This run uses the ASAP7 PDK with modified .lib files. The gates' delay, capacitance and power values were changed, so the results differ from those of the original ASAP7. The other PDK files (.lef, .gds, wire RC) are unchanged.

$ cat src/rtl/fwd_hazard_unit.sv
// Forwarding select and load-use hazard detection driven by a shadow pipeline
// of in-flight register writers, one entry per stage from EX to WB.
module fwd_hazard_unit #(
  parameter int ADDR_W     = 5,
  parameter int NREAD      = 2,
  parameter int DEPTH      = 3,
  parameter int LOAD_READY = 1,
  parameter int ZERO_REG   = 1,
  parameter int SEL_W      = $clog2(DEPTH + 1)
) (
  input  logic                    clk,
  input  logic                    rst,
  input  logic                    id_valid,
  input  logic [ADDR_W-1:0]       id_rd,
  input  logic                    id_we,
  input  logic                    id_is_load,
  input  logic [NREAD*ADDR_W-1:0] rd_addr,
  input  logic [NREAD-1:0]        rd_used,
  input  logic                    hold,
  input  logic                    flush,
  output logic [NREAD*SEL_W-1:0]  fwd_sel,
  output logic                    load_use_stall,
  output logic [31:0]             stall_cnt
);

  typedef struct packed {
    logic              v;
    logic [ADDR_W-1:0] rd;
    logic              we;
    logic              ld;
  } entry_t;

  localparam entry_t BUBBLE = '0;

  entry_t      ent_q [DEPTH];
  entry_t      ent_d [DEPTH];
  logic [31:0] cnt_q, cnt_d;
  logic [NREAD-1:0] port_hazard;

  for (genvar p = 0; p < NREAD; p++) begin : g_port
    logic [ADDR_W-1:0] addr;
    logic [SEL_W-1:0]  sel;
    logic              hit_ld;
    logic              hit_early;

    assign addr = rd_addr[p*ADDR_W +: ADDR_W];

    // Scan oldest to youngest so the last hit, the youngest writer, wins.
    always_comb begin
      // NOTE: every output of a combinational block gets a default first; a
      // path that leaves one unassigned would infer a latch.
      sel       = '0;
      hit_ld    = 1'b0;
      hit_early = 1'b0;
      for (int k = DEPTH - 1; k >= 0; k--) begin
        if (ent_q[k].v && ent_q[k].we && (ent_q[k].rd == addr) &&
            !((ZERO_REG != 0) && (addr == '0))) begin
          sel       = SEL_W'(k + 1);
          hit_ld    = ent_q[k].ld;
          hit_early = (k < LOAD_READY);
        end
      end
    end

    assign fwd_sel[p*SEL_W +: SEL_W] = sel;
    assign port_hazard[p]            = rd_used[p] & hit_ld & hit_early;
  end

  assign load_use_stall = id_valid & (|port_hazard) & ~hold & ~flush;
  assign stall_cnt      = cnt_q;

  always_comb begin
    ent_d = ent_q;
    cnt_d = cnt_q;
    if (hold) begin
      ent_d = ent_q;
    end else if (flush) begin
      // Flush kills both the ID instruction and the one now in EX.
      ent_d[0] = BUBBLE;
      for (int k = 1; k < DEPTH; k++) begin
        ent_d[k] = (k == 1) ? BUBBLE : ent_q[k-1];
      end
    end else begin
      ent_d[0] = load_use_stall ? BUBBLE
                                : '{v: id_valid, rd: id_rd, we: id_we, ld: id_is_load};
      for (int k = 1; k < DEPTH; k++) begin
        ent_d[k] = ent_q[k-1];
      end
      if (load_use_stall && (cnt_q != '1)) begin
        cnt_d = cnt_q + 32'd1;
      end
    end
  end

  // NOTE: state registers use non-blocking assignments so every flop samples
  // the pre-edge value of the others, independent of statement order.
  always_ff @(posedge clk) begin
    if (rst) begin
      for (int k = 0; k < DEPTH; k++) begin
        ent_q[k] <= BUBBLE;
      end
      cnt_q <= '0;
    end else begin
      ent_q <= ent_d;
      cnt_q <= cnt_d;
    end
  end

endmodule

$ cat config.mk
export PLATFORM = asap7
export DESIGN_NAME = fwd_hazard_unit
export DESIGN_NICKNAME = d
export VERILOG_FILES = /design/src/rtl/fwd_hazard_unit.sv
export SDC_FILE = /design/constraint.sdc
export NUM_CORES = 1
export LEC_CHECK = 0
export BUFFER_PORTS_ARGS = -buffer_cell BUFx2_ASAP7_75t_R
export CAP_MARGIN = 5
export CORE_MARGIN = 2
export CORE_UTILIZATION = 40
export CORNER = TC
export DETAILED_ROUTE_END_ITERATION = 8
export PLACE_DENSITY_LB_ADDON = 0.3
export SETUP_SLACK_MARGIN = 2.0
export SYNTH_ARGS = -nofsm -noshare
export SYNTH_HDL_FRONTEND = slang
export SYNTH_SLANG_ARGS = --single-unit
export TC_NLDM_LIB_FILES = /design/modified/asap7sc7p5t_AO_RVT_TT_nldm_211120.lib /design/modified/asap7sc7p5t_INVBUF_RVT_TT_nldm_220122.lib /design/modified/asap7sc7p5t_OA_RVT_TT_nldm_211120.lib /design/modified/asap7sc7p5t_SIMPLE_RVT_TT_nldm_211120.lib /design/modified/asap7sc7p5t_SEQ_RVT_TT_nldm_220123.lib
$ cat constraint.sdc
# times in ps, capacitances in fF
create_clock -name clk -period 1540 [get_ports clk]
set_input_delay 462 -clock clk [delete_from_list [all_inputs] [get_ports clk]]
set_output_delay 462 -clock clk [all_outputs]
set_load 2 [all_outputs]
$ cat asap7_excerpts/config.mk
# Excerpt of asap7/config.mk
# A value set with ?= is a default, which the design's own settings replace.
export DONT_USE_CELLS          = *x1p*_ASAP7* *xp*_ASAP7*
export DONT_USE_CELLS          += SDF* ICG*
export IO_PLACER_H             ?= M4
export IO_PLACER_V             ?= M5
export MIN_ROUTING_LAYER       ?= M2
export MIN_CLK_ROUTING_LAYER   ?= M4
export MAX_ROUTING_LAYER       ?= M7
$ cat asap7_excerpts/tech.lef
# Excerpt of asap7/lef/asap7_tech_1x_201209.lef
LAYER M1
  TYPE ROUTING ;
  DIRECTION VERTICAL ;
  PITCH 0.036 ;
  WIDTH 0.018 ;
END M1
LAYER M2
  TYPE ROUTING ;
  DIRECTION HORIZONTAL ;
  WIDTH 0.018 ;
  PITCH 0.045 0.036 ;
END M2
LAYER M3
  TYPE ROUTING ;
  DIRECTION VERTICAL ;
  PITCH 0.036 ;
  WIDTH 0.018 ;
END M3
LAYER M4
  TYPE ROUTING ;
  DIRECTION HORIZONTAL ;
  PITCH 0.048 ;
  WIDTH 0.024 ;
END M4
LAYER M5
  TYPE ROUTING ;
  DIRECTION VERTICAL ;
  PITCH 0.048 ;
  WIDTH 0.024 ;
END M5
LAYER M6
  TYPE ROUTING ;
  DIRECTION HORIZONTAL ;
  PITCH 0.064 ;
  WIDTH 0.032 ;
END M6
LAYER M7
  TYPE ROUTING ;
  DIRECTION VERTICAL ;
  PITCH 0.064 ;
  WIDTH 0.032 ;
  TYPE ROUTING ;
  DIRECTION VERTICAL ;
END M7
# Excerpt of asap7/lef/asap7sc7p5t_28_R_1x_220121a.lef
SITE asap7sc7p5t
  CLASS CORE ;
  SIZE 0.054 BY 0.270 ;
END asap7sc7p5t
$ cat asap7_excerpts/setRC.tcl
# Excerpt of asap7/setRC.tcl
# Resistance in kohm and capacitance in fF, per um of wire. Final timing uses extracted values instead.
set_layer_rc -layer M2 -resistance 4.62311E-02 -capacitance 1.84542E-01
set_layer_rc -layer M3 -resistance 3.63251E-02 -capacitance 1.53955E-01
set_layer_rc -layer M4 -resistance 2.03083E-02 -capacitance 1.89434E-01
set_layer_rc -layer M5 -resistance 1.93005E-02 -capacitance 1.71593E-01
set_layer_rc -layer M6 -resistance 1.18619E-02 -capacitance 1.76146E-01
set_layer_rc -layer M7 -resistance 1.25311E-02 -capacitance 1.47030E-01
set_wire_rc -signal -resistance 3.23151E-02 -capacitance 1.73323E-01
set_wire_rc -clock -resistance 5.13971E-02 -capacitance 1.44549E-01
$ cat asap7_excerpts/modified/cells.lib
/* modified .lib (not the original values) */
/* Excerpt of the modified library that the flow read. It holds, for a selection of cell families,
   the type with the most instances after synthesis of run 1. It also covers part of the worst setup
   path after synthesis of run 1. Delay tables are given for some arcs of that path, cut to the rows
   and columns near its slews and loads. Where several tables fit an arc's edges, the slowest sets
   its delay; tables that set no delay on this path are left out. Further tables are examples, with
   their first few index points only. Units and nominal conditions, the same in each file, are given
   once. Everything else is left out. */
/* /design/modified/asap7sc7p5t_AO_RVT_TT_nldm_211120.lib (modified) */
library (asap7sc7p5t_AO_RVT_TT_nldm_211120) {
  delay_model : table_lookup;
  capacitive_load_unit (1,ff);
  leakage_power_unit : "1pW";
  time_unit : "1ps";
  voltage_unit : "1V";
  input_threshold_pct_fall : 50;
  input_threshold_pct_rise : 50;
  nom_voltage : 0.7;
  output_threshold_pct_fall : 50;
  output_threshold_pct_rise : 50;
  slew_lower_threshold_pct_fall : 10;
  slew_lower_threshold_pct_rise : 10;
  slew_upper_threshold_pct_fall : 90;
  slew_upper_threshold_pct_rise : 90;
  lu_table_template (delay_template_7x7_x1) {
    variable_1 : input_net_transition;
    variable_2 : total_output_net_capacitance;
  }
  cell (AO21x1_ASAP7_75t_R) {
    area : 0.08748;
    pin (Y) {
      direction : output;
      function : "(A1 * A2) + (B)";
      timing () {
        related_pin : "B";
        timing_sense : positive_unate;
        timing_type : combinational;
        when : "(!A1 * A2)";
        cell_fall (delay_template_7x7_x1) {
          index_1 ("5, 10, 20");
          index_2 ("0.72, 1.44, 2.88");
          values ( \
            "24.7639, 28.3948, 34.6622", \
            "26.2495, 29.8808, 36.1443", \
            "29.2947, 32.9018, 39.1758" \
          );
        }
      }
    }
    pin (A1) {
      direction : input;
      capacitance : 0.411459;
    }
    pin (A2) {
      direction : input;
      capacitance : 0.421815;
    }
    pin (B) {
      direction : input;
      capacitance : 0.422345;
    }
  }
  cell (AO31x2_ASAP7_75t_R) {
    area : 0.23328;
    leakage_power () {
      value : 125.742;
    }
    pin (Y) {
      direction : output;
      function : "(A1 * A2 * A3) + (B)";
    }
    pin (A1) {
      direction : input;
      capacitance : 0.819594;
    }
    pin (A2) {
      direction : input;
      capacitance : 0.762896;
    }
    pin (A3) {
      direction : input;
      capacitance : 0.755281;
    }
    pin (B) {
      direction : input;
      capacitance : 0.674713;
    }
  }
}
/* /design/modified/asap7sc7p5t_INVBUF_RVT_TT_nldm_220122.lib (modified) */
library (asap7sc7p5t_INVBUF_RVT_TT_nldm_211120) {
  lu_table_template (delay_template_7x7_x1) {
    variable_1 : input_net_transition;
    variable_2 : total_output_net_capacitance;
  }
  power_lut_template (power_template_7x7_x1) {
    variable_1 : input_transition_time;
    variable_2 : total_output_net_capacitance;
  }
  cell (BUFx2_ASAP7_75t_R) {
    area : 0.0729;
    leakage_power () {
      value : 158.254;
    }
    pin (Y) {
      direction : output;
      function : "A";
      timing () {
        related_pin : "A";
        timing_sense : positive_unate;
        timing_type : combinational;
        cell_fall (delay_template_7x7_x1) {
          index_1 ("5, 10, 20, 40");
          index_2 ("1.44, 2.88");
          values ( \
            "25.4872, 29.6944", \
            "27.8129, 32.0501", \
            "32.8913, 37.0104", \
            "41.7744, 46.1218" \
          );
        }
      }
    }
    pin (A) {
      direction : input;
      capacitance : 0.539622;
    }
  }
  cell (INVx1_ASAP7_75t_R) {
    area : 0.04374;
    leakage_power () {
      value : 54.7399;
    }
    pin (Y) {
      direction : output;
      function : "!A";
      timing () {
        related_pin : "A";
        timing_sense : negative_unate;
        timing_type : combinational;
        cell_rise (delay_template_7x7_x1) {
          index_1 ("5, 10, 20");
          index_2 ("0.72, 1.44");
          values ( \
            "8.08137, 11.5143", \
            "10.1783, 13.5906", \
            "13.564, 17.8643" \
          );
        }
      }
      internal_power () {
        related_pin : "A";
        rise_power (power_template_7x7_x1) {
          index_1 ("5, 10, 20");
          index_2 ("0.72, 1.44");
          values ( \
            "0.133734, 0.137233", \
            "0.127861, 0.131162", \
            "0.125802, 0.127888" \
          );
        }
      }
    }
    pin (A) {
      direction : input;
      capacitance : 0.458747;
    }
  }
}
/* /design/modified/asap7sc7p5t_OA_RVT_TT_nldm_211120.lib (modified) */
library (asap7sc7p5t_OA_RVT_TT_nldm_211120) {
  lu_table_template (delay_template_7x7_x1) {
    variable_1 : input_net_transition;
    variable_2 : total_output_net_capacitance;
  }
  cell (OA211x2_ASAP7_75t_R) {
    area : 0.11664;
    leakage_power () {
      value : 137.848;
    }
    pin (Y) {
      direction : output;
      function : "(A1 * B * C) + (A2 * B * C)";
      timing () {
        related_pin : "A1";
        timing_sense : positive_unate;
        timing_type : combinational;
        cell_rise (delay_template_7x7_x1) {
          index_1 ("5, 10");
          index_2 ("1.44, 2.88, 5.76");
          values ( \
            "40.1158, 46.5, 57.1591", \
            "42.2644, 48.6566, 59.3031" \
          );
        }
      }
    }
    pin (A1) {
      direction : input;
      capacitance : 0.458806;
    }
    pin (A2) {
      direction : input;
      capacitance : 0.485894;
    }
    pin (B) {
      direction : input;
      capacitance : 0.370183;
    }
    pin (C) {
      direction : input;
      capacitance : 0.380187;
    }
  }
}
/* /design/modified/asap7sc7p5t_SIMPLE_RVT_TT_nldm_211120.lib (modified) */
library (asap7sc7p5t_SIMPLE_RVT_TT_nldm_211120) {
  lu_table_template (delay_template_7x7_x1) {
    variable_1 : input_net_transition;
    variable_2 : total_output_net_capacitance;
  }
  power_lut_template (power_template_7x7_x1) {
    variable_1 : input_transition_time;
    variable_2 : total_output_net_capacitance;
  }
  cell (AND3x1_ASAP7_75t_R) {
    area : 0.08748;
    leakage_power () {
      value : 74.5624;
    }
    pin (Y) {
      direction : output;
      function : "(A * B * C)";
    }
    pin (A) {
      direction : input;
      capacitance : 0.489497;
    }
    pin (B) {
      direction : input;
      capacitance : 0.459002;
    }
    pin (C) {
      direction : input;
      capacitance : 0.458401;
    }
  }
  cell (AND5x1_ASAP7_75t_R) {
    area : 0.11664;
    pin (Y) {
      direction : output;
      function : "(A * B * C * D * E)";
      timing () {
        related_pin : "C";
        timing_sense : positive_unate;
        timing_type : combinational;
        cell_fall (delay_template_7x7_x1) {
          index_1 ("20, 40, 80");
          index_2 ("5.76, 11.52");
          values ( \
            "55.8642, 80.2987", \
            "64.6004, 89.0455", \
            "77.88, 102.249" \
          );
        }
      }
    }
    pin (A) {
      direction : input;
      capacitance : 0.427827;
    }
    pin (B) {
      direction : input;
      capacitance : 0.388159;
    }
    pin (C) {
      direction : input;
      capacitance : 0.387389;
    }
    pin (D) {
      direction : input;
      capacitance : 0.388584;
    }
    pin (E) {
      direction : input;
      capacitance : 0.41917;
    }
  }
  cell (NAND2x1_ASAP7_75t_R) {
    area : 0.08748;
    leakage_power () {
      value : 116.781;
    }
    pin (Y) {
      direction : output;
      function : "(!A) + (!B)";
      timing () {
        related_pin : "A";
        timing_sense : negative_unate;
        timing_type : combinational;
        cell_rise (delay_template_7x7_x1) {
          index_1 ("5, 10");
          index_2 ("0.72, 1.44, 2.88");
          values ( \
            "14.943, 19.2115, 27.5368", \
            "17.4132, 21.8218, 30.1193" \
          );
        }
      }
    }
    pin (A) {
      direction : input;
      capacitance : 0.851557;
    }
    pin (B) {
      direction : input;
      capacitance : 0.851685;
    }
  }
  cell (NOR2x1_ASAP7_75t_R) {
    area : 0.08748;
    leakage_power () {
      value : 55.8027;
    }
    pin (Y) {
      direction : output;
      function : "(!A * !B)";
      timing () {
        related_pin : "A";
        timing_sense : negative_unate;
        timing_type : combinational;
        cell_rise (delay_template_7x7_x1) {
          index_1 ("5, 10, 20");
          index_2 ("0.72, 1.44, 2.88");
          values ( \
            "13.6743, 17.808, 25.9515", \
            "15.8897, 20.056, 28.2419", \
            "19.407, 24.0431, 32.2728" \
          );
        }
      }
    }
    pin (A) {
      direction : input;
      capacitance : 0.680925;
    }
    pin (B) {
      direction : input;
      capacitance : 0.691682;
    }
  }
  cell (OR3x1_ASAP7_75t_R) {
    area : 0.08748;
    leakage_power () {
      value : 104.714;
    }
    pin (Y) {
      direction : output;
      function : "(A) + (B) + (C)";
    }
    pin (A) {
      direction : input;
      capacitance : 0.443632;
    }
    pin (B) {
      direction : input;
      capacitance : 0.414797;
    }
    pin (C) {
      direction : input;
      capacitance : 0.415011;
    }
  }
  cell (OR5x1_ASAP7_75t_R) {
    area : 0.11664;
    pin (Y) {
      direction : output;
      function : "(A) + (B) + (C) + (D) + (E)";
      timing () {
        related_pin : "E";
        timing_sense : positive_unate;
        timing_type : combinational;
        cell_fall (delay_template_7x7_x1) {
          index_1 ("5, 10, 20");
          index_2 ("0.72, 1.44");
          values ( \
            "49.5167, 54.4845", \
            "50.7178, 55.6456", \
            "52.7721, 57.7056" \
          );
        }
      }
    }
    pin (A) {
      direction : input;
      capacitance : 0.387496;
    }
    pin (B) {
      direction : input;
      capacitance : 0.35225;
    }
    pin (C) {
      direction : input;
      capacitance : 0.351004;
    }
    pin (D) {
      direction : input;
      capacitance : 0.351477;
    }
    pin (E) {
      direction : input;
      capacitance : 0.379458;
    }
  }
  cell (XNOR2x2_ASAP7_75t_R) {
    area : 0.16038;
    pin (Y) {
      direction : output;
      function : "(A * B) + (!A * !B)";
      timing () {
        related_pin : "B";
        timing_sense : negative_unate;
        timing_type : combinational;
        when : "!A";
        cell_fall (delay_template_7x7_x1) {
          index_1 ("5, 10");
          index_2 ("1.44, 2.88");
          values ( \
            "49.1465, 54.4087", \
            "51.2829, 56.4964" \
          );
        }
      }
    }
    pin (A) {
      direction : input;
      capacitance : 0.778124;
    }
    pin (B) {
      direction : input;
      capacitance : 0.752278;
    }
  }
  cell (XOR2x2_ASAP7_75t_R) {
    area : 0.16038;
    leakage_power () {
      value : 301.512;
    }
    pin (Y) {
      direction : output;
      function : "(A * !B) + (!A * B)";
      internal_power () {
        related_pin : "B";
        when : "!A";
        rise_power (power_template_7x7_x1) {
          index_1 ("5, 10, 20");
          index_2 ("1.44, 2.88");
          values ( \
            "0.13468, 0.138892", \
            "0.132774, 0.137219", \
            "0.130878, 0.134836" \
          );
        }
      }
    }
    pin (A) {
      direction : input;
      capacitance : 0.73667;
    }
    pin (B) {
      direction : input;
      capacitance : 0.777625;
    }
  }
}
/* /design/modified/asap7sc7p5t_SEQ_RVT_TT_nldm_220123.lib (modified) */
library (asap7sc7p5t_SEQ_RVT_TT_nldm_220123) {
  lu_table_template (delay_template_7x7) {
    variable_1 : input_net_transition;
    variable_2 : total_output_net_capacitance;
  }
  power_lut_template (passive_power_template_7x1) {
    variable_1 : input_transition_time;
  }
  cell (DFFHQNx1_ASAP7_75t_R) {
    area : 0.2916;
    leakage_power () {
      value : 202.169;
    }
    pin (QN) {
      direction : output;
      function : "IQN";
      timing () {
        related_pin : "CLK";
        timing_sense : non_unate;
        timing_type : rising_edge;
        cell_rise (delay_template_7x7) {
          index_1 ("5, 10");
          index_2 ("0.72, 1.44");
          values ( \
            "49.2299, 54.3464", \
            "51.0419, 56.1642" \
          );
        }
      }
    }
    pin (CLK) {
      direction : input;
      capacitance : 0.441504;
      internal_power () {
        when : "(!D * !QN)";
        fall_power (passive_power_template_7x1) {
          index_1 ("5, 10");
          values ( \
            "0.367256, 0.365059" \
          );
        }
      }
    }
    pin (D) {
      direction : input;
      capacitance : 0.519704;
    }
    ff (IQN,IQNN) {
      clocked_on : "CLK";
      next_state : "!D";
    }
  }
}
(results with the modified .lib)
# == The excerpt's cells in the synthesized netlist of run 1 ==
# synth_cells_by_type
lib_cell,n,area_um2
INVx1,60,2.624
DFFHQNx1,54,15.746
BUFx2,31,2.260
OR3x1,26,2.274
NOR2x1,22,1.925
XOR2x2,20,3.208
AND3x1,20,1.750
XNOR2x2,15,2.406
OA211x2,15,1.750
OR5x1,13,1.516
NAND2x1,13,1.137
AO31x2,11,2.566
AO21x1,11,0.962
AND5x1,7,0.816
types not in the excerpt (17),96,11.052
total,414,51.992

# == Worst setup path after synthesis of run 1, arc by arc ==
# Ideal clock, no wire load.
# synth_launch
path_kind,input -> output
port_arrival_ps,462.0
# synth_arcs
lib_cell,pins,edges,input_slew_ps,load_fF,cell_delay_ps,t_out_ps
XNOR2x2,B->Y,rise->fall,0.0,0.43,43.3,505.3
OR4x1,D->Y,fall->fall,12.7,0.38,39.5,544.8
OR5x1,E->Y,fall->fall,12.7,1.10,53.9,598.7
AND5x1,C->Y,fall->fall,20.8,0.42,33.6,632.3
AO21x1,B->Y,fall->fall,9.6,0.54,25.2,657.5
BUFx2,A->Y,fall->fall,10.6,2.00,29.8,687.2
# synth_path_end
t_arrival_ps,687.2
required_ps,1078.0
path_slack_ps,390.8

(results with the modified .lib)
==> results of run 1 <==
final timing paths:
check / from / endpoint
max: hold / load_use_stall
min: stall_cnt[7] / stall_cnt[7]
max reg2reg: stall_cnt[0] / stall_cnt[20]
min reg2reg: stall_cnt[7] / stall_cnt[7]
worst max-delay path: stages:
cell and delay (ps):
BUFx2 70, NOR2x1 84, AND4x1 50, AO33x2 50, BUFx2 33
routing by layer:
layer / GRT usage / part of all wire / vias to the layer above
M1: - / - / 1503
M2: 0.130 / 0.42 / 2004
M3: 0.103 / 0.46 / 214
M4: 0.0220 / 0.097 / 31
M5: 0.0123 / 0.027 / 0
M6: 0 / 0 / 0
M7: 0 / 0 / -
stage by stage:
stage	area, um^2	power (uW)	setup slack [ps]	cells	hold slack, ps
final	56.2	52.8	321	525	57.7
after global placement	55.5	36.0	332	517	59.1
after detailed placement	55.5	36.0	326	517	59.9
after global routing	56.2	54.8	306	525	60.4
after CTS	56.2	53.3	327	525	58.7
after floorplan	52.0	34.2	391	414	55.7
state kept, by name, summed over array words and instances (netlist names):
| register | flops |
|---|---|
| stall_cnt | 32 |
| ent_q | 22 |
power by group through the flow:
stage	combinational (uW)	clock (uW)	sequential, uW
floorplan	5.72	0	28.5
global placement	7.31	0	28.6
detailed placement	7.39	0	28.7
CTS	7.41	18.4	27.4
global route	7.82	19.5	27.5
finish	7.38	18.0	27.4
Yosys cell counts (all sizes together):
| master | number |
|---|---|
| AO33 | 2 |
| AND2 | 9 |
| OA21 | 8 |
| OAI21 | 2 |
| NAND3 | 4 |
| NAND2 | 13 |
| AO22 | 1 |
| AO21 | 11 |
| OA33 | 1 |
| DFFHQN | 54 |
| XNOR2 | 15 |
| AOI22 | 2 |
| OA211 | 15 |
| AO31 | 11 |
| AND4 | 9 |
| OR2 | 7 |
| INV | 60 |
| BUF | 39 |
| AOI211 | 5 |
| OR4 | 20 |
| OR3 | 26 |
| AO32 | 9 |
| OR5 | 13 |
| AND3 | 20 |
| AOI21 | 5 |
| NOR2 | 22 |
| XOR2 | 20 |
| AND5 | 7 |
| NOR3 | 4 |
area by class of cell:
class                   count  area (um^2)  area share
flip-flops and latches     54         15.7       0.280
well taps                  82         2.39      0.0426
repair buffers             60         4.37      0.0778
multi-input cells         261         30.4       0.540
clock buffers               5        0.510     0.00908
inverters                  60         2.62      0.0467
clock inverters             3        0.175     0.00311
cells by family (layout without fill, tap and decap cells):
| kind of cell | after synthesis | count (layout) |
|---|---|---|
| simple gates | 154 | 154 |
| buf+inv | 99 | 128 |
| compound gates | 72 | 72 |
| flops | 54 | 54 |
| xor+xnor | 35 | 35 |
==> results.sh, run 1 <==
export IMPL_status="complete, no violations"
export IMPL_maxClockFrequency_ghz=0.821
export IMPL_ys_seq_elements=54
export IMPL_grt_pass1_vias=3441
export IMPL_via_per_inst=7.15
export IMPL_m2Wirelength_um=463
export IMPL_startpoint_type="input pin"
export IMPL_synth_compound_area_frac=0.186
export IMPL_diodes=0
export IMPL_grt_pass1_wl_mm=1.75
export IMPL_die_x_um=15.4
export IMPL_yosysWarnings=1
export IMPL_skew_ps=6.09
export IMPL_synth_xor_area_share=0.108
export IMPL_worstPathMaxFanout=33
export IMPL_postLayoutCoreUtil=0.448
export IMPL_cts_root_buf="BUFx4"
export IMPL_crit_arrival_ps=757
export IMPL_seq_power_share=0.519
export IMPL_grt_setup_unrepaired="no"
export IMPL_synth_area_um2=52.0
export IMPL_clkLatencyLatePin_ps=83
export IMPL_fin_crit_ps=1219
export IMPL_yosysTopAreaCellShare=0.303
export IMPL_dieArea_um2=237
export IMPL_switchingPower_uw=16.3
export IMPL_finalCritPeriodShare=0.791
export IMPL_coreArea_um2=126
export IMPL_combPwrFrac=0.140
export IMPL_yosys_top_cells_area="DFFHQNx1 (30%), XOR2x2 (6.2%), INVx1 (5.0%)"
export IMPL_cap_violations=0
export IMPL_layout_common_cells="INVx1 (62), BUFx2 (60), DFFHQNx1 (54), OR3x1 (26), NOR2x1 (22)"
export IMPL_clock_sinks=54
export IMPL_dr_pass1_iters=3
export IMPL_rows=41
export IMPL_grt_start_max_net_pins=36
export IMPL_internal_power_uw=36.4
export IMPL_clk_pin_slew_worst_paths_ps=40
export IMPL_start_util=0.414
export IMPL_pwr_share_clk=0.342
export IMPL_endpoint_kind="output pin"
export IMPL_yosys_area_share_simple=0.290
export IMPL_syn_nets=438
export IMPL_first_iter_violations=139
export IMPL_cts_setup_buffers=0
export IMPL_wl_mm=1.11
export IMPL_drv_slew=0
export IMPL_finalSetupViolations=0
export IMPL_synth_comb_area_leader="simple AND/OR/NAND/NOR gates"
export IMPL_dpl_hpwl_um=832
export IMPL_m3_length_um=512
export IMPL_synth_fa_ha_area_frac=0
export IMPL_syn_to_final_growth_pct=8.08
export IMPL_worstMarginPinSlew_ps=255
export IMPL_r2r_setup_slack_ps=1067
export IMPL_cts_resized_gates=0
export IMPL_min_delay_path_depth=1
export IMPL_pin_count=61
export IMPL_fill_cells=661
export IMPL_cts_buffers=5
export IMPL_avgSynthCellArea_um2=0.126
export IMPL_ys_types=31
export IMPL_tritoncts="done"
export IMPL_wl_m4_um=108
export IMPL_cts_hold_buffers=0
export IMPL_grt_ovfl_total=0
export IMPL_routedWlPerCell_um=2.12
export IMPL_synth_yosys_seq_area_share=0.303
export IMPL_hold_viol=0
export IMPL_vias=3752
export IMPL_hold_class="flip-flop to flip-flop"
export IMPL_p_sw_frac=0.309
export IMPL_final_common_cell="INVx1"
export IMPL_yosysTopAreaCell="DFFHQNx1"
export IMPL_grt_use_total=0.0549
export IMPL_tns_ps=0
export IMPL_ant_nets=0
export IMPL_drcViolationCount=0
export IMPL_synthCells=414
export IMPL_die_y_um=15.4
export IMPL_power_density_nw_per_um2=940
export IMPL_layout_drive_gt1_share=0.348
export IMPL_portBuffers=60
export IMPL_ir_worst_vdd_mv=0.383
export IMPL_p_leak_uw=0.0441
export IMPL_h_tree_depth=2
export IMPL_r2r_cells=5
export IMPL_cp_required_ps=1078
export IMPL_clockBufferDepth=2
export IMPL_maxSlewHeadroom=0.202
export IMPL_fin_nets=466
export IMPL_critPathKind="input pin to output pin"
export IMPL_globalplace_congestion=0.532
No activity file was read; power rests on OpenSTA's default activity.
==> run 2: changes to the inputs <==
- ABC_AREA: default -> 1
- clock period: 1540 -> 1050 ps (I/O delays scaled with it)
(results with the modified .lib)
==> run 2 against run 1 <==
Via count rose by 8.8%. Register-to-register slack got worse by 540 ps. Utilization rose by 0.27 points. Sequential cell count did not move. Area after synthesis rose by 18%. Final area rose by 20%. Critical endpoint is now fwd_sel[1].
==> results.sh, run 2 <==
export IMPL_rr_startpoint="ent_q[19]"
export IMPL_rows=45
export IMPL_clockBufferDepth=2
export IMPL_p_leak_uw=0.0541
export IMPL_clock_sinks=54
export IMPL_fin_crit_ps=865
export IMPL_ir_worst_vdd_mv=0.549
export IMPL_grt_pass1_wl_mm=1.90
export IMPL_m2Wirelength_um=479
export IMPL_cts_root_buf="BUFx4"
export IMPL_crit_end="fwd_sel[1]"
export IMPL_final_common_cell="INVx1"
export IMPL_layout_drive_gt1_share=0.273
export IMPL_cts_setup_buffers=0
export IMPL_routed_top_layer="M5"
export IMPL_start_util=0.412
export IMPL_dr_pass1_iters=3
export IMPL_worstPathMaxFanout=5
export IMPL_startpoint_type="input pin"
export IMPL_critPathKind="input pin to output pin"
export IMPL_maxClockFrequency_ghz=1.16
export IMPL_skew_ps=6.00
export IMPL_ant_nets=0
export IMPL_cts_hold_buffers=0
export IMPL_portBuffers=60
export IMPL_ys_types=33
export IMPL_cp_required_ps=735
export IMPL_wl_mm=1.17
export IMPL_hold_viol=0
export IMPL_clk_pin_slew_worst_paths_ps=44
export IMPL_ys_seq_elements=54
export IMPL_globalplace_congestion=0.567
export IMPL_first_iter_violations=103
export IMPL_dpl_hpwl_um=908
export IMPL_drv_slew=0
export IMPL_via_per_inst=6.42
export IMPL_cts_buffers=5
export IMPL_grt_ovfl_total=0
export IMPL_grt_pass1_vias=3977
export IMPL_r2r_setup_slack_ps=531
export IMPL_dieArea_um2=269
export IMPL_tns_ps=0
export IMPL_yosysWarnings=1
export IMPL_yosys_top_cells_area="DFFHQNx1 (26%), AOI21x1 (14%), NAND3x1 (7.6%)"
export IMPL_r2r_cells=10
export IMPL_yosysTopAreaCellShare=0.256
export IMPL_clkLatencyLatePin_ps=87
export IMPL_synth_yosys_seq_area_share=0.256
export IMPL_endpoint_kind="output pin"
export IMPL_drcViolationCount=0
export IMPL_hold_class="flip-flop to flip-flop"
export IMPL_finalSetupViolations=0
export IMPL_maxSlewHeadroom=0.241
export IMPL_vias=4082
export IMPL_stdcell_area_um2=67.4
export IMPL_rr_endpoint="stall_cnt[0]"
export IMPL_power_density_nw_per_um2=1230
export IMPL_status="complete, no violations"
export IMPL_die_x_um=16.4
export IMPL_multi_input_area_um2=38.3
export IMPL_tritoncts="done"
export IMPL_h_tree_depth=2
export IMPL_wl_m4_um=92
export IMPL_fill_cells=785
export IMPL_cap_violations=0
export IMPL_avgSynthCellArea_um2=0.123
export IMPL_coreArea_um2=150
export IMPL_regArea_um2=15.7
export IMPL_diodes=0
export IMPL_routedWlPerCell_um=1.84
export IMPL_synth_area_um2=61.6
export IMPL_grt_use_total=0.0534
export IMPL_syn_to_final_growth_pct=9.43
export IMPL_die_y_um=16.4
export IMPL_worstMarginPinSlew_ps=243
export IMPL_async_flop_share=0
export IMPL_synthCells=501
export IMPL_largest_reg_flops=32
export IMPL_finalCritPeriodShare=0.823
export IMPL_cts_resized_gates=0
export IMPL_crit_arrival_ps=550
export IMPL_layout_common_cells="INVx1 (93), AOI21x1 (73), BUFx2 (60), DFFHQNx1 (54), NOR2x1 (45)"
export IMPL_fin_nets=569
export IMPL_ys_top_cells_by_count="INVx1 (93), AOI21x1 (73), DFFHQNx1 (54), NOR2x1 (45), NAND2x1 (42)"
export IMPL_place_area_um2=66.1
export IMPL_synth_most_common_cell="INVx1"
export IMPL_m3_length_um=562
export IMPL_ys_flop_type="DFFHQNx1"
export IMPL_worstSetupStartpoint="rd_addr[3]"
export IMPL_yosysTopAreaCell="DFFHQNx1"
export IMPL_syn_nets=525
export IMPL_pin_count=61
export IMPL_grt_setup_unrepaired="no"
export IMPL_grt_start_max_net_pins=50
-- run 2: worst min path at each step --
stage / from / end / slack, ps / cells past startpoint
6_report: stall_cnt[31] / stall_cnt[31] / 76 / 3
5_1_grt: stall_cnt[31] / stall_cnt[31] / 79 / 3
4_1_cts: stall_cnt[31] / stall_cnt[31] / 76 / 3
3_5_place_dp: stall_cnt[10] / stall_cnt[10] / 76 / 3
3_3_place_gp: stall_cnt[18] / stall_cnt[18] / 75 / 3
2_1_floorplan: stall_cnt[18] / stall_cnt[18] / 73 / 3
-- run 2: final cells by class --
cell class	instances	share of cell area
clock inverter	3	0.0113
clock buffer	5	0.00758
inverter	101	0.0677
multi-input combinational	318	0.569
sequential	54	0.234
timing repair buffer	65	0.0714
tap	90	0.0390
-- run 2: routing by layer --
metal	GRT usage	up-vias
M7	0	-
M6	0	0
M5	0.0122	0
M4	0.0187	33
M3	0.107	153
M2	0.120	2224
M1	-	1672
-- run 2: logic make-up (layout without fill, tap and decap cells) --
kind of cell,Yosys count,after routing,synth area share
flops,54,54,0.256
simple gates,175,175,0.309
compound gates,104,104,0.212
xor+xnor,39,39,0.102
buf+inv,129,174,0.121
-- run 2: worst max-delay path, stage by stage --
cell and delay (ps):
BUFx2 30, XOR2x2 53, AND5x1 52, AND3x1 40
INVx1 13, AOI21x1 14, BUFx2 32
-- run 2: per-stage QoR --
step	setup slack (ps)	utilization	hold WS (ps)	power, uW	cells
after global placement	190	0.442	75.2	52.0	628
after global routing	177	0.450	79.2	86.3	636
final	185	0.450	75.9	82.9	636
after CTS	185	0.450	75.8	84.0	636
after floorplan	216	-	73.2	49.4	501
after detailed placement	185	0.442	76.1	52.1	628
-- run 2: power by group --
part / switching (uW) / internal, uW
Clock: 22.0 / 10.7
Sequential: 0.833 / 39.1
Combinational: 5.78 / 4.47
Total: 28.6 / 54.3
==> run 3: changes to the inputs <==
- clock period: 1050 -> 850 ps (I/O delays scaled with it)
(results with the modified .lib)
==> run 3 against run 2 <==
Sequential share of layout area is 0.097 points higher. Clock skew increased by 0.50 ps. Clock power up 16%. Total power increased by 20%. Worst setup slack got worse by 80 ps. Critical path type unchanged. Highest routed layer unchanged.
==> results.sh, run 3 (same netlist as run 2, synthesis figures left out) <==
export IMPL_h_tree_depth=2
export IMPL_cts_root_buf="BUFx4"
export IMPL_maxClockFrequency_ghz=1.34
export IMPL_p_leak_uw=0.0539
export IMPL_worstMarginPinSlew_ps=246
export IMPL_wl_mm=1.19
export IMPL_ant_nets=0
export IMPL_layout_common_cells="INVx1 (93), AOI21x1 (73), BUFx2 (60), DFFHQNx1 (54), NOR2x1 (45)"
export IMPL_dpl_hpwl_um=909
export IMPL_tritoncts="done"
export IMPL_layout_drive_gt1_share=0.272
export IMPL_finalCritPeriodShare=0.876
export IMPL_cts_buffers=5
export IMPL_globalplace_congestion=0.566
export IMPL_drv_slew=0
export IMPL_fin_crit_ps=744
export IMPL_hold_viol=0
export IMPL_final_common_cell="INVx1"
export IMPL_wl_m4_um=98
export IMPL_clock_sinks=54
export IMPL_cts_setup_buffers=0
export IMPL_status="complete, no violations"
export IMPL_grt_pass1_wl_mm=1.93
export IMPL_m2Wirelength_um=475
export IMPL_cts_hold_buffers=0
export IMPL_critPathKind="input pin to output pin"
export IMPL_grt_setup_unrepaired="no"
export IMPL_pin_count=61
export IMPL_skew_ps=6.51
export IMPL_ir_worst_vdd_mv=0.621
export IMPL_stdcell_area_um2=67.1
export IMPL_clk_pin_slew_worst_paths_ps=41
export IMPL_drcViolationCount=0
export IMPL_clockBufferDepth=2
export IMPL_cts_resized_gates=0
export IMPL_routedWlPerCell_um=1.87
export IMPL_portBuffers=60
export IMPL_grt_start_max_net_pins=66
export IMPL_worst_path_buf_inv=2
export IMPL_cp_common_cell="NOR2x1"
export IMPL_finalSetupViolations=0
export IMPL_clkLatencyLatePin_ps=87
export IMPL_place_area_um2=66.1
export IMPL_die_y_um=16.4
export IMPL_maxSlewHeadroom=0.231
export IMPL_grt_pass1_vias=3901
export IMPL_fin_cells=635
export IMPL_crit_arrival_ps=489
export IMPL_worstPathMaxFanout=6
export IMPL_grt_use_total=0.0552
export IMPL_dieArea_um2=269
export IMPL_grt_ovfl_total=0
export IMPL_largest_reg_flops=32
export IMPL_fin_nets=568
export IMPL_routed_top_layer="M5"
export IMPL_hold_class="flip-flop to flip-flop"
export IMPL_first_iter_violations=77
export IMPL_coreArea_um2=150
export IMPL_dr_pass1_iters=4
export IMPL_cap_violations=0
export IMPL_finalPower_uw=99.9
export IMPL_critPathMaxStageDelay_ps=44
export IMPL_diodes=0
export IMPL_critPathSlowestCell="BUFx2"
export IMPL_preCtsSetupSlack_ps=106
export IMPL_cp_cell_sequence="BUFx2 -> NOR2x1 -> NOR2x1 -> NAND2x1 -> NOR2x1 -> NAND3x1 -> AOI21x1 -> BUFx2"
export IMPL_startpoint_type="input pin"
export IMPL_vias=4010
export IMPL_m3_length_um=569
export IMPL_power_density_nw_per_um2=1490
export IMPL_rows=45
export IMPL_dp_cells=627
export IMPL_worst_slack_ps=106
export IMPL_syn_to_final_growth_pct=8.98
export IMPL_start_util=0.412
export IMPL_cp_required_ps=595
export IMPL_tns_ps=0
export IMPL_via_per_inst=6.31
export IMPL_die_x_um=16.4
export IMPL_critPathTopFamily="simple AND/OR/NAND/NOR gates"
export IMPL_endpoint_kind="output pin"
[run 3: cell count changes in the layout (fill, tap and decap cells not counted)]
cell,change
INVx6,-1
CKINVDCx8,-2
BUFx3,-2
INVx3,+1
BUFx6f,+1
INVx4,+1
CKINVDCx6p67,+1
[run 3: area by class of cell]
| class | count | area, um^2 |
|---|---|---|
| sequential | 54 | 15.7 |
| timing repair buffer | 64 | 4.78 |
| tap | 90 | 2.62 |
| inverter | 101 | 4.56 |
| clock inverter | 3 | 0.510 |
| clock buffer | 5 | 0.510 |
| multi-input combinational | 318 | 38.3 |
| fill | 798 | 82.5 |
[run 3: per-stage QoR]
step | hold WS [ps] | utilization
after CTS | 75.6 | 0.448
after global routing | 80.5 | 0.448
after floorplan | 73.2 | -
after detailed placement | 76.2 | 0.442
final | 75.3 | 0.448
after global placement | 75.4 | 0.442
[run 3: power by group]
part           internal [uW]  total, uW  switching, uW  leakage [uW]
registers               48.3       49.4           1.01        0.0105
clock network           12.0       37.8           25.8       0.00107
logic                   5.51       12.7           7.20        0.0424
total                   65.8       99.9           34.0        0.0539
[run 3: worst paths after layout]
path | cells after the start | to | from | slack, ps
min reg2reg | 3 | stall_cnt[31] | stall_cnt[31] | 75
min | 3 | stall_cnt[31] | stall_cnt[31] | 75
max | 8 | load_use_stall | rd_addr[4] | 106
max reg2reg | 8 | stall_cnt[19] | stall_cnt[0] | 367
[run 3: worst reg2reg max path, stage by stage (launching register included)]
cell,delay [ps]
DFFHQNx1,83
NOR2x2,37
NAND2x2,45
NOR3x2,38
NAND2x1,38
OR4x1,34
BUFx3,114
AOI21x1,54
AOI211x1,24
[run 3: metal layers]
metal	vias to the layer above	track usage
M1	1670	-
M4	37	0.0205
M6	0	0
M2	2164	0.122
M5	0	0.0169
M3	139	0.108
M7	-	0
